`src/rtl/systolic_pkg.sv`:
```
// Shared state encoding, default widths and the row-major index helper
// used by the systolic array sequencer and its edge-feed selector.
package systolic_pkg;

    localparam int DEFAULT_DW    = 8;
    localparam int DEFAULT_ACC_W = 16;

    typedef enum logic [2:0] {
        S_IDLE,
        S_LOAD,
        S_CLEAR,
        S_FEED,
        S_FLUSH,
        S_DRAIN
    } sched_state_t;

    function automatic int idx(input int i, input int j, input int n);
        return i * n + j;
    endfunction

endpackage

```
`src/rtl/systolic_skew_feed.sv`:
```
// Combinational edge-operand selection: row i gets A[i][t-i], column j gets
// B[t-j][j], zero outside the diagonal wavefront. The parent registers the result.
module systolic_skew_feed
    import systolic_pkg::*;
#(
    parameter int N  = 2,
    parameter int DW = DEFAULT_DW,
    parameter int CW = 3
) (
    input  logic [2*N*N*DW-1:0] opbuf_i,
    input  logic [CW-1:0]       t_i,
    output logic [N*DW-1:0]     a_edge_o,
    output logic [N*DW-1:0]     b_edge_o
);

    // Operand buffer layout: A row-major in slots 0..N*N-1, B row-major after it.
    for (genvar gi = 0; gi < N; gi++) begin : g_edge
        logic [DW-1:0] a_sel;
        logic [DW-1:0] b_sel;

        always_comb begin
            a_sel = '0;
            b_sel = '0;
            for (int k = 0; k < N; k++) begin
                if (t_i == CW'(gi + k)) begin
                    a_sel = opbuf_i[idx(gi, k, N)*DW +: DW];
                    b_sel = opbuf_i[(N*N + idx(k, gi, N))*DW +: DW];
                end
            end
        end

        assign a_edge_o[gi*DW +: DW] = a_sel;
        assign b_edge_o[gi*DW +: DW] = b_sel;
    end

endmodule

```
`src/rtl/systolic_sched.sv`:
```
// Load / clear / skewed-feed / flush / drain sequencer for an NxN output-stationary
// PE array. Define SYSTOLIC_SCHED_RELU_EN to clamp negative results to zero on drain.
module systolic_sched
    import systolic_pkg::*;
#(
    parameter int N     = 2,
    parameter int DW    = DEFAULT_DW,
    parameter int ACC_W = DEFAULT_ACC_W
) (
    input  logic                   clk,
    input  logic                   rst_n,
    input  logic                   ena,
    input  logic [DW-1:0]          in_data,
    input  logic                   in_valid,
    output logic                   in_ready,
    output logic [7:0]             out_data,
    output logic                   out_valid,
    input  logic                   out_ready,
    output logic                   busy,
    output logic                   done,
    output logic [N*DW-1:0]        pe_a,
    output logic [N*DW-1:0]        pe_b,
    output logic                   pe_en,
    output logic                   pe_clr,
    output logic [$clog2(N*N)-1:0] pe_sel,
    input  logic [ACC_W-1:0]       pe_acc
);

    localparam int BUF_N = 2 * N * N;
    localparam int SW    = $clog2(N * N);
    // One counter serves load bytes, feed steps, flush steps and drain bytes.
    localparam int CW    = SW + 1;

    sched_state_t        state_q, state_d;
    logic [CW-1:0]       cnt_q, cnt_d;
    logic                done_q, done_d;
    logic                wr_en;
    logic [DW-1:0]       opbuf_q [BUF_N];
    logic [BUF_N*DW-1:0] opbuf_flat;
    logic [N*DW-1:0]     a_edge, b_edge;
    logic [N*DW-1:0]     pe_a_q, pe_b_q;
    logic                pe_en_q, pe_clr_q;
    logic [SW-1:0]       pe_sel_q;
    logic [ACC_W-1:0]    acc_eff;

    always_comb begin
        state_d   = state_q;
        cnt_d     = cnt_q;
        done_d    = 1'b0;
        wr_en     = 1'b0;
        in_ready  = 1'b0;
        out_valid = 1'b0;
        if (ena) begin
            case (state_q)
                S_IDLE: begin
                    in_ready = 1'b1;
                    if (in_valid) begin
                        wr_en   = 1'b1;
                        state_d = S_LOAD;
                        cnt_d   = CW'(1);
                    end
                end
                S_LOAD: begin
                    in_ready = 1'b1;
                    if (in_valid) begin
                        wr_en = 1'b1;
                        if (cnt_q == CW'(BUF_N - 1)) begin
                            state_d = S_CLEAR;
                            cnt_d   = '0;
                        end else begin
                            cnt_d = cnt_q + CW'(1);
                        end
                    end
                end
                S_CLEAR: begin
                    state_d = S_FEED;
                    cnt_d   = '0;
                end
                S_FEED: begin
                    if (cnt_q == CW'(2 * N - 2)) begin
                        state_d = S_FLUSH;
                        cnt_d   = '0;
                    end else begin
                        cnt_d = cnt_q + CW'(1);
                    end
                end
                S_FLUSH: begin
                    if (cnt_q == CW'(N - 1)) begin
                        state_d = S_DRAIN;
                        cnt_d   = '0;
                    end else begin
                        cnt_d = cnt_q + CW'(1);
                    end
                end
                S_DRAIN: begin
                    out_valid = 1'b1;
                    if (out_ready) begin
                        if (cnt_q == CW'(BUF_N - 1)) begin
                            state_d = S_IDLE;
                            cnt_d   = '0;
                            done_d  = 1'b1;
                        end else begin
                            cnt_d = cnt_q + CW'(1);
                        end
                    end
                end
                default: begin
                    state_d = S_IDLE;
                    cnt_d   = '0;
                end
            endcase
        end
    end

    // Operand storage is deliberately not reset; every job overwrites all slots.
    always_ff @(posedge clk) begin
        if (ena && wr_en) begin
            for (int i = 0; i < BUF_N; i++) begin
                if (cnt_q == CW'(i)) opbuf_q[i] <= in_data;
            end
        end
    end

    for (genvar gi = 0; gi < BUF_N; gi++) begin : g_flat
        assign opbuf_flat[gi*DW +: DW] = opbuf_q[gi];
    end

    // Edges are selected from the next feed step so the registered value lines up
    // with the cycle in which that step is active.
    systolic_skew_feed #(
        .N  (N),
        .DW (DW),
        .CW (CW)
    ) u_skew (
        .opbuf_i  (opbuf_flat),
        .t_i      (cnt_d),
        .a_edge_o (a_edge),
        .b_edge_o (b_edge)
    );

    always_ff @(posedge clk or negedge rst_n) begin
        if (!rst_n) begin
            state_q  <= S_IDLE;
            cnt_q    <= '0;
            done_q   <= 1'b0;
            pe_a_q   <= '0;
            pe_b_q   <= '0;
            pe_en_q  <= 1'b0;
            pe_clr_q <= 1'b0;
            pe_sel_q <= '0;
        end else if (ena) begin
            state_q  <= state_d;
            cnt_q    <= cnt_d;
            done_q   <= done_d;
            pe_clr_q <= (state_d == S_CLEAR);
            pe_en_q  <= (state_d == S_FEED) || (state_d == S_FLUSH);
            pe_a_q   <= (state_d == S_FEED) ? a_edge : '0;
            pe_b_q   <= (state_d == S_FEED) ? b_edge : '0;
            pe_sel_q <= (state_d == S_DRAIN) ? cnt_d[SW:1] : '0;
        end
    end

`ifdef SYSTOLIC_SCHED_RELU_EN
    assign acc_eff = pe_acc[ACC_W-1] ? '0 : pe_acc;
`else
    assign acc_eff = pe_acc;
`endif

    // Even drain counts carry the low byte of result cnt/2, odd counts the high byte.
    assign out_data = (state_q == S_DRAIN) ? (cnt_q[0] ? acc_eff[ACC_W-1 -: 8] : acc_eff[7:0])
                                           : 8'h00;
    assign busy     = (state_q != S_IDLE);
    assign done     = done_q;
    assign pe_a     = pe_a_q;
    assign pe_b     = pe_b_q;
    assign pe_en    = pe_en_q;
    assign pe_clr   = pe_clr_q;
    assign pe_sel   = pe_sel_q;

endmodule

```
`config.mk`:
```
export PLATFORM = ihp-sg13g2
export DESIGN_NAME = systolic_sched
export DESIGN_NICKNAME = d
export VERILOG_FILES = /design/src/rtl/systolic_pkg.sv /design/src/rtl/systolic_skew_feed.sv /design/src/rtl/systolic_sched.sv
export SDC_FILE = /design/constraint.sdc
export NUM_CORES = 1
export LEC_CHECK = 0
export ABC_AREA = 1
export ABC_CLOCK_PERIOD_IN_PS = 1300
export BUFFER_PORTS_ARGS = -buffer_cell sg13g2_buf_2
export CAP_MARGIN = 10
export CORE_UTILIZATION = 29
export DETAILED_ROUTE_END_ITERATION = 10
export GPL_TIMING_DRIVEN = 0
export HOLD_SLACK_MARGIN = 0.05
export PLACE_DENSITY = 0.51
export SYNTH_ARGS = -nofsm -noshare
export SYNTH_HDL_FRONTEND = slang
export SYNTH_SLANG_ARGS = --single-unit
```
`constraint.sdc`:
```
create_clock -name clk -period 1.3 [get_ports clk]
set_input_delay 0.195 -clock clk [delete_from_list [all_inputs] [get_ports clk]]
set_output_delay 0.195 -clock clk [all_outputs]
set_load 0.03 [all_outputs]
```
# --- After elaboration in Yosys (flattened, before gate mapping) ---
# Memory sizes are Yosys's and may differ from the RTL's.
# Index checks and enable logic that the tools add are counted.
op_classes:
  n_addsub: 1
  n_eq_ne: 18
  muxes: 84
  reduce_logical: 14
op_table:
  columns: ["cell", "n"]
  rows:
  - ["$mux 8", 17]
  - ["$mux 3", 22]
  - ["$reduce_or 8->1", 7]
  - ["$mux 1", 40]
  - ["$mux 16", 2]
  - ["$eq 3x3->1 const B", 8]
  - ["$eq 3x2->1 const B", 7]
  - ["$pmux 3 s6", 1]
  - ["$pmux 3 s5", 1]
  - ["$eq 3x1->1 const B", 3]
  - ["$logic_not 3->1", 3]
  - ["$add 3x1->3 const B", 1]
  - ["$reduce_bool 3->1", 1]
  - ["$mux 2", 1]
  - ["$reduce_or 2->1", 1]
  - ["$logic_and 1x1->1", 1]
  - ["$logic_or 1x1->1", 1]
totals:
  regBits: 43
  ramBits: 64
  mem_count: 1
memory_table:
  columns: ["memory", "words", "width", "read_ports", "rd_clocked_by_memory_dff", "wr", "line_no", "source"]
  rows:
  - ["opbuf_q", 8, 8, 8, 0, 1, "systolic_sched.sv:38", "logic [DW-1:0] opbuf_q [BUF_N];"]

# --- Logic depth before layout (Yosys ltp) ---
# Gate-level depths: netlist of the first run.
logic_depth:
  word_depth: 15
  mapped_depth: 15
  depth_no_buf: 12

# --- Hierarchy ---
# Synthesis of the first run repeated with hierarchy kept, for this count alone.
hier_totals:
  hier_cells: 607
  hier_area_um2: 9505.6
by_module_without_submodules:
  columns: ["mod", "n_inst", "cells_per_inst", "area_per_inst_um2"]
  rows:
  - ["systolic_sched", 1, 494, 8476.8]
  - ["systolic_skew_feed", 1, 113, 1028.8]

# --- Worst setup path after synthesis of the first run ---
# OpenSTA, ideal clock, no wires.
synth_timing:
  path_type: "flip-flop to flip-flop"
  start: "register state_q[2]"
  end: "register pe_b_q[8], in the netlist pe_b[8]"
  setup_ns: 0.117
  t_arrival_ns: 1.180
  t_required_ns: 1.183
  slack_ns: 0.003
  stages_incl_launch_ff: 14
  path_buffers: 2
  synth_period_minus_slack_ns: 1.297
  path_cell_list: "dfrbpq_1 -> buf_16 -> nor2_2 -> nand2_2 -> nor2_1 -> nor2_1 -> nand2_2 -> nand2_2 -> a21oi_2 -> buf_8 -> nand3_1 -> nand2_1 -> nand2_2 -> nand2_2"
synth_via:
  elab_chain_len: 7
synth_lines:
  columns: ["item", "line_no", "source"]
  rows:
  - ["start, declared", "systolic_sched.sv:34", "sched_state_t state_q, state_d;"]
  - ["start signal, assigned", "systolic_sched.sv:152", "state_q <= state_d;"]
  - ["$eq 3x3->1 (tied with other cells)", "systolic_sched.sv:54", "case (state_q)"]
  - ["$pmux 3 s5", "systolic_sched.sv:54", null]
  - ["$mux 3", "systolic_sched.sv:53", "if (ena) begin"]
  - ["$eq 3x1->1", "systolic_skew_feed.sv:25", "if (t_i == CW'(gi + k)) begin"]
  - ["$mux 8 (2 in series)", "systolic_skew_feed.sv:25", null]
  - ["$mux 16 *", "systolic_sched.sv:158", "pe_b_q <= (state_d == S_FEED) ? b_edge : '0;"]
  - ["end signal, assigned", "systolic_sched.sv:158", null]
  - ["end, declared", "systolic_sched.sv:41", "logic [N*DW-1:0] pe_a_q, pe_b_q;"]
# Every way passes the cells marked *; elsewhere a longest branch is shown, timed or not.
# A chain may end at the register's enable or synchronous reset.

# --- Final worst setup path of the first run ---
layout_timing:
  start: "register cnt_q[1]"
  end: "register pe_a_q[6], in the netlist pe_a[6]"
layout_via:
  elab_chain_len: 9
layout_lines:
  columns: ["item", "line_no", "source"]
  rows:
  - ["start, declared", "systolic_sched.sv:35", "logic [CW-1:0] cnt_q, cnt_d;"]
  - ["start signal, assigned", "systolic_sched.sv:153", "cnt_q <= cnt_d;"]
  - ["$add 3x1->3 / $eq 3x3->1 (equally long branches)", null, null]
  - ["$mux 3", "systolic_sched.sv:67, systolic_sched.sv:98", null]
  - ["$mux 3 (on tied branches)", "systolic_sched.sv:97, systolic_sched.sv:65", null]
  - ["$pmux 3 s5", "systolic_sched.sv:54", null]
  - ["$mux 3", "systolic_sched.sv:53", null]
  - ["$logic_not 3->1", "systolic_skew_feed.sv:25", null]
  - ["$mux 8 (2 in series)", "systolic_skew_feed.sv:25", null]
  - ["$mux 16 *", "systolic_sched.sv:157", "pe_a_q <= (state_d == S_FEED) ? a_edge : '0;"]
  - ["end signal, assigned", "systolic_sched.sv:157", null]
  - ["end, declared", "systolic_sched.sv:41", null]
# Marks and branches as above.

==> results of run 1 <==
[power groups by stage]
stage	combinational [mW]	sequential (mW)	clock [mW]
6_report	5.92	6.14	2.82
5_1_grt	6.38	6.22	2.99
4_1_cts	5.50	6.14	2.88
3_5_place_dp	3.68	6.17	0
3_3_place_gp	3.51	6.15	0
2_1_floorplan	2.56	6.13	0
[through the flow]
step	setup WS, ns	hold slack (ns)	utilization, %	setup TNS, ns	power (mW)
floorplan	0.00263	0.268	-	0	8.69
global placement	-0.237	0.277	33.0	-13.53	9.66
detailed placement	-0.586	0.281	33.9	-28.37	9.84
CTS	-0.136	0.158	39.8	-3.06	14.5
global route	-0.239	0.151	41.3	-8.73	15.6
finish	-0.135	0.166	41.3	-4.01	14.9
[what timing repair did]
action,in CTS,in global routing
pin swaps,55,34
setup buffers,42,23
setup endpoints to repair,96,100
gates resized for setup,137,48
hold buffers,0,0
[registers in the layout (all words and copies together), names as in the netlist]
name / cells
pe_clr: 1
done: 1
pe_sel: 2
pe_a: 16
pe_en: 1
pe_b: 16
opbuf_q: 64
cnt_q: 3
state_q: 3
[cells in the mapped netlist (all sizes together)]
library cell  instances  share of area, %
a21oi                45               4.3
a22oi                 2              0.22
buf                  36               5.8
dfrbpq              107                53
inv                  34               2.1
nand2               202                17
nand2b                3              0.39
nand3                72               6.6
nand4                 2              0.22
nor2                 63               5.1
nor3                  7              0.94
nor4                  1              0.22
o21ai                39               3.6
tiehi                 1             0.074
[metal layers]
layer	part of all wire [%]	track usage (%)	routed length [um]
Metal4	2.2	0	507
Metal3	45	10.5	10400
Metal2	53	15.4	12100
Metal5	0	0	0
[cell families after synthesis]
group	after synthesis	share of synthesized area (%)
buf+inv	70	7.90
other cells	1	0.0735
simple gates	350	30.8
compound gates	86	8.10
flops	107	53.1
[worst paths after layout]
check,from,endpoint,slack (ns)
setup / recovery,cnt_q[1]$_DFFE_PN0P_,pe_a[6]$_DFFE_PN0P_,-0.14
hold / removal,ena,done$_DFFE_PN0P_,0.17
setup reg to reg,cnt_q[1]$_DFFE_PN0P_,pe_a[6]$_DFFE_PN0P_,-0.14
hold reg to reg,opbuf_q[1][1]$_DFFE_PP_,opbuf_q[1][1]$_DFFE_PP_,0.29
max in group asynchronous,rst_n,cnt_q[0]$_DFFE_PN0P_,0.72
min in group asynchronous,rst_n,pe_a[2]$_DFFE_PN0P_,0.37
[cell type report]
type,instances,area (um^2),area share [%]
Sequential cell,107,5250,38.0
Multi-Input combinational cell,436,4020,29.2
Timing Repair Buffer,176,2340,17.0
Clock buffer,17,749,5.43
Buffer,34,708,5.13
Tie cell,64,464,3.37
Inverter,34,230,1.67
Clock inverter,5,27.2,0.197
[worst reg2reg max path: cells and delay by family (launching register included)]
kind,cells,stage delay [ns]
simple gates,11,0.71
buf+inv,6,0.42
flops,1,0.19
==> results.sh, run 1 <==
export IMPL_setup_viol_count_final=42
export IMPL_crit_cells=17
export IMPL_grt_max_degree=17
export IMPL_hold_depth=3
export IMPL_diodes=0
export IMPL_clock_fmax_mhz=697
export IMPL_postSynthAreaPerCell_um2=16.1
export IMPL_max_cap_viol_count=0
export IMPL_hold_viol=0
export IMPL_rows=48
export IMPL_p_switching_mw=3.98
export IMPL_io_buffers=76
export IMPL_final_cell_mix="nand2_1, dfrbpq_1, nand2_2"
export IMPL_wl_per_cell_um=26.3
export IMPL_routed_wl_um=23000
export IMPL_ys_seq_elements=107
export IMPL_finish_net_count=899
export IMPL_root_buffer="buf_8"
export IMPL_path_buf_inv=6
export IMPL_start_util_pct=29.6
export IMPL_switching_share_pct=26.8
export IMPL_p_leak_nw=1320
export IMPL_slowest_stage="dfrbpq_1"
export IMPL_dieArea_mm2=0.0482
export IMPL_drc=0
export IMPL_cts_sinks=107
export IMPL_ys_seq_area_share_pct=53.1
export IMPL_cp_start_kind="register"
export IMPL_cts_buffer_depth=2
export IMPL_ys_types=25
export IMPL_synth_cells=614
export IMPL_vias=4686
export IMPL_status="complete, but fails checks"
export IMPL_powerDensity_mw_per_mm2=1080
export IMPL_antenna_found_initial=0
export IMPL_grt_pass1_vias=4964
export IMPL_clock_skew_ns=0.00475
export IMPL_areaGrowthSynthToFinish_pct=39.6
export IMPL_relSlewSlack_pct=88.6
export IMPL_post_route_period_util_pct=110
export IMPL_post_route_min_period_ns=1.44
export IMPL_peakVddDrop_mv=22.2
export IMPL_taps=0
export IMPL_drive_gt1_share_pct=35.5
export IMPL_grt_pass1_wl_um=34300
export IMPL_worst_path_most_repeated_cell="nand2_2"
export IMPL_vias_per_cell=5.37
export IMPL_dr_pass1_iters=5
export IMPL_crit_arrival_ns=1.62
export IMPL_combPwrFrac_pct=39.8
export IMPL_synth_cell_area_mm2=0.00987
export IMPL_rr_worst_depth=17
export IMPL_maxSlewViolCount=0
export IMPL_worst_slew_pin_slew_ns=0.285
export IMPL_path_clk_slew_ns=0.03
export IMPL_place_gp_congestion=0.482
export IMPL_ant_nets=0
export IMPL_fin_cells=873
export IMPL_worstPathRequired_ns=1.48
export IMPL_cts_max_level=4
export IMPL_p_int_mw=10.9
export IMPL_ys_warn_count=1
export IMPL_post_dp_hpwl_um=16400
export IMPL_rsz0062_at_grt="true"
export IMPL_worstPathCellList="buf_8 > inv_8 > nor3_2 > nor2_2 > nor2_2 > nand2_2 > nand2_2 > nand2b_2 > nor2_2 > buf_8 > buf_16 > buf_16 > buf_16 > nand3_1 > nand2_1 > nand2_2 > nand2_2"
export IMPL_num_io_pins=77
export IMPL_worstSetupPathType="register to register"
export IMPL_cts_made_buffers=17
export IMPL_drv_fanout=1
export IMPL_path_max_fanout=8
export IMPL_placedCellCount=791
export IMPL_core_area_mm2=0.0334
export IMPL_crit_path_end_kind="register"
export IMPL_hp_class="primary input to register"
export IMPL_cts_tree="done"
export IMPL_slowest_delay_ns=0.19
export IMPL_path_delay_family="simple AND/OR/NAND/NOR gates"
export IMPL_grt_overflow=0
export IMPL_clk_latency_ns=0.30
export IMPL_final_area_mm2=0.0138
export IMPL_p_seq_share_pct=41.3
export IMPL_grt_use_total_pct=6.35
export IMPL_drt_iter0_markers=215
export IMPL_final_common_cell="nand2_1"
export IMPL_violations="fanout limit, setup timing"
export IMPL_placed_area_mm2=0.0113
export IMPL_fin_ws_ns=-0.135
export IMPL_n_fill_cell=2103
export IMPL_die_h_um=220
export IMPL_die_width_um=220
export IMPL_p_clk_share_pct=19.0
No activity file was read; power rests on OpenSTA's default activity.
==> run 2: changes to the inputs <==
--- a/config.mk
+++ b/config.mk
@@ -16,4 +16,5 @@
 export PLACE_DENSITY = 0.51
 export SYNTH_ARGS = -nofsm -noshare
 export SYNTH_HDL_FRONTEND = slang
+export SYNTH_HIERARCHICAL = 1
 export SYNTH_SLANG_ARGS = --single-unit
==> run 2 against run 1 <==
  * The run still ends with fanout limit, setup timing unresolved
  * First-iteration DRC count grew 10%
  * Sequential share of layout area about the same
  * Total power decreased by 10%
  * Clock skew is 0.0083 ns higher
==> results.sh, run 2 <==
export IMPL_worst_slew_pin_slew_ns=0.303
export IMPL_finish_net_count=923
export IMPL_cts_hold_buffers=0
export IMPL_cts_buffer_depth=2
export IMPL_route_metal3_wl_um=10600
export IMPL_p_leak_nw=1230
export IMPL_worstSetupEndpoint="pe_b[8]$_DFFE_PN0P_"
export IMPL_fin_total_pwr_mw=13.4
export IMPL_worstPathRequired_ns=1.47
export IMPL_final_cell_mix="nand3_1, dfrbpq_1, buf_1"
export IMPL_ys_seq_area_share_pct=55.1
export IMPL_start_util_pct=29.6
export IMPL_drc=0
export IMPL_post_route_period_util_pct=129
export IMPL_areaGrowthSynthToFinish_pct=45.3
export IMPL_die_width_um=216
export IMPL_finalSetupTns_ns=-11.39
export IMPL_taps=0
export IMPL_rr_endpoint="pe_b[8]$_DFFE_PN0P_"
export IMPL_synth_most_common_cell="dfrbpq_1"
export IMPL_setup_worst_path_start="state_q[2]$_DFFE_PN0P_"
export IMPL_multi_input_area_mm2=0.00382
export IMPL_cts_tree="done"
export IMPL_path_clk_slew_ns=0.03
export IMPL_drive_gt1_share_pct=31.9
export IMPL_max_cap_viol_count=0
export IMPL_io_buffers=76
export IMPL_ant_nets=0
export IMPL_synth_top_area_share_pct=55.1
export IMPL_diodes=0
export IMPL_clock_skew_ns=0.0131
export IMPL_grt_overflow=0
export IMPL_grt_pass1_wl_um=36400
export IMPL_post_dp_hpwl_um=17700
export IMPL_cts_sinks=107
export IMPL_worstReg2RegStart="state_q[2]$_DFFE_PN0P_"
export IMPL_violations="fanout limit, setup timing"
export IMPL_rsz0062_at_grt="true"
export IMPL_clock_fmax_mhz=598
export IMPL_drv_fanout=1
export IMPL_synth_cells=607
export IMPL_worstSetupPathType="register to register"
export IMPL_maxSlewViolCount=0
export IMPL_vias=5005
export IMPL_vias_per_cell=5.52
export IMPL_largest_reg_flops=64
export IMPL_num_io_pins=77
export IMPL_powerDensity_mw_per_mm2=968
export IMPL_postSynthAreaPerCell_um2=15.7
export IMPL_crit_arrival_ns=1.84
export IMPL_cts_max_level=4
export IMPL_routed_wl_um=24500
export IMPL_root_buffer="buf_8"
export IMPL_relSlewSlack_pct=87.9
export IMPL_clk_latency_ns=0.31
export IMPL_rows=47
export IMPL_grt_pass1_vias=5232
export IMPL_grt_max_degree=17
export IMPL_cp_start_kind="register"
export IMPL_cts_made_buffers=17
export IMPL_peakVddDrop_mv=10.3
export IMPL_die_h_um=216
export IMPL_dr_pass1_iters=4
export IMPL_synth_ff_type="dfrbpq_1"
export IMPL_synth_area_leaders="dfrbpq_1, nand3_1, nand2_1"
export IMPL_ys_warn_count=4
export IMPL_synth_top_area_cell="dfrbpq_1"
export IMPL_place_gp_congestion=0.489
export IMPL_synthTopCellsByCount="dfrbpq_1, nand3_1, nand2_1, o21ai_1, inv_1"
export IMPL_regToRegSetupSlack_ns=-0.37
export IMPL_core_area_mm2=0.0321
export IMPL_synth_cell_area_mm2=0.00951
export IMPL_status="complete, but fails checks"
export IMPL_ys_seq_elements=107
export IMPL_top_register="opbuf_q"
export IMPL_wl_per_cell_um=27.0
export IMPL_crit_path_end_kind="register"
export IMPL_post_route_min_period_ns=1.67
export IMPL_fin_ws_ns=-0.371
export IMPL_grt_use_total_pct=6.93
export IMPL_regArea_mm2=0.00525
export IMPL_dr_wl_metal4_um=300
export IMPL_rr_worst_depth=14
export IMPL_wirelength_metal2_um=13600
export IMPL_path_max_fanout=8
export IMPL_hold_viol=0
export IMPL_dieArea_mm2=0.0467
export IMPL_n_fill_cell=2023
export IMPL_ys_types=27
export IMPL_drt_iter0_markers=237
export IMPL_setup_viol_count_final=54
export IMPL_hp_class="primary input to async pin"
export IMPL_antenna_found_initial=0
run 2: cell types whose count changed in the layout (fill, tap and decap cells not counted), sizes merged, moves of 3 or more:
cell / previous run / this run
a21oi: 45 / 54
nand3: 72 / 101
nand2: 202 / 104
inv: 39 / 66
buf: 227 / 266
nor2b: 0 / 3
o21ai: 39 / 65
run 2: layout make-up:
class | count | area share (%)
Sequential cell | 107 | 38.0
Multi-Input combinational cell | 404 | 27.6
Timing Repair Buffer | 205 | 18.3
Clock buffer | 27 | 5.95
Buffer | 34 | 3.81
Tie cell | 64 | 3.36
Inverter | 61 | 2.68
Clock inverter | 5 | 0.197
run 2: metal layers:
metal   GRT usage (%)  share of wire, %  vias up
Metal1              -                 -     2615
Metal3           11.1                43       63
Metal5              0                 0        -
Metal2           17.3                55     2327
Metal4              0               1.2        0
run 2: worst min-delay path by stage:
stage | start | endpoint | slack [ns]
global route | rst_n | pe_a[5]$_DFFE_PN0P_ | 0.06
global placement | opbuf_q[1][15]$_DFFE_PP_ | opbuf_q[1][15]$_DFFE_PP_ | 0.28
finish | rst_n | pe_a[5]$_DFFE_PN0P_ | 0.09
floorplan | opbuf_q[1][0]$_DFFE_PP_ | opbuf_q[1][0]$_DFFE_PP_ | 0.27
detailed placement | opbuf_q[1][12]$_DFFE_PP_ | opbuf_q[1][12]$_DFFE_PP_ | 0.28
CTS | rst_n | pe_a[5]$_DFFE_PN0P_ | 0.09
run 2: through the flow:
stage          worst slack [ns]  hold WS, ns  utilization [%]  instances  instance area [um^2]
2_1_floorplan           -0.0883        0.268                -        670                  9980
3_3_place_gp             -0.547        0.278             33.3        746                 10700
3_5_place_dp             -0.896        0.281             34.2        788                 11000
4_1_cts                  -0.327       0.0868             40.3        887                 12900
5_1_grt                  -0.590       0.0647             43.1        907                 13800
6_report                 -0.371       0.0944             43.1        907                 13800
run 2: what timing repair did:
item,CTS,global route
endpoints found under the setup margin,86,108
setup buffers,73,31
gates resized for setup,112,120
cloned,0,0
pin swaps,27,28
run 2: power breakdown:
part	internal, mW	switching (mW)	total, mW
Combinational	2.15	2.27	4.42
Clock	1.94	1.01	2.95
Sequential	5.67	0.334	6.00
run 2: worst max-delay path, stage by stage (launching register included):
cell and delay [ns]:
dfrbpq_2 0.22, buf_1 0.10, nand4_1 0.19, nand2_2 0.09
nand2b_1 0.09, nand2_2 0.05, o21ai_1 0.13, buf_8 0.12
buf_16 0.07, buf_4 0.10, buf_16 0.08, nand3_1 0.09
nand2_2 0.07, nand3_1 0.08, o21ai_1 0.05
run 2: cell families (layout without fill, tap and decap cells):
logic type / count (synthesis) / in the layout / share of synthesized area [%]
AOI/OAI and AO/OA: 120 / 120 / 11.6
buffers and inverters: 95 / 332 / 8.21
other: 1 / 64 / 0.0764
and+or+nand+nor: 284 / 284 / 24.9
DFF: 107 / 107 / 55.1
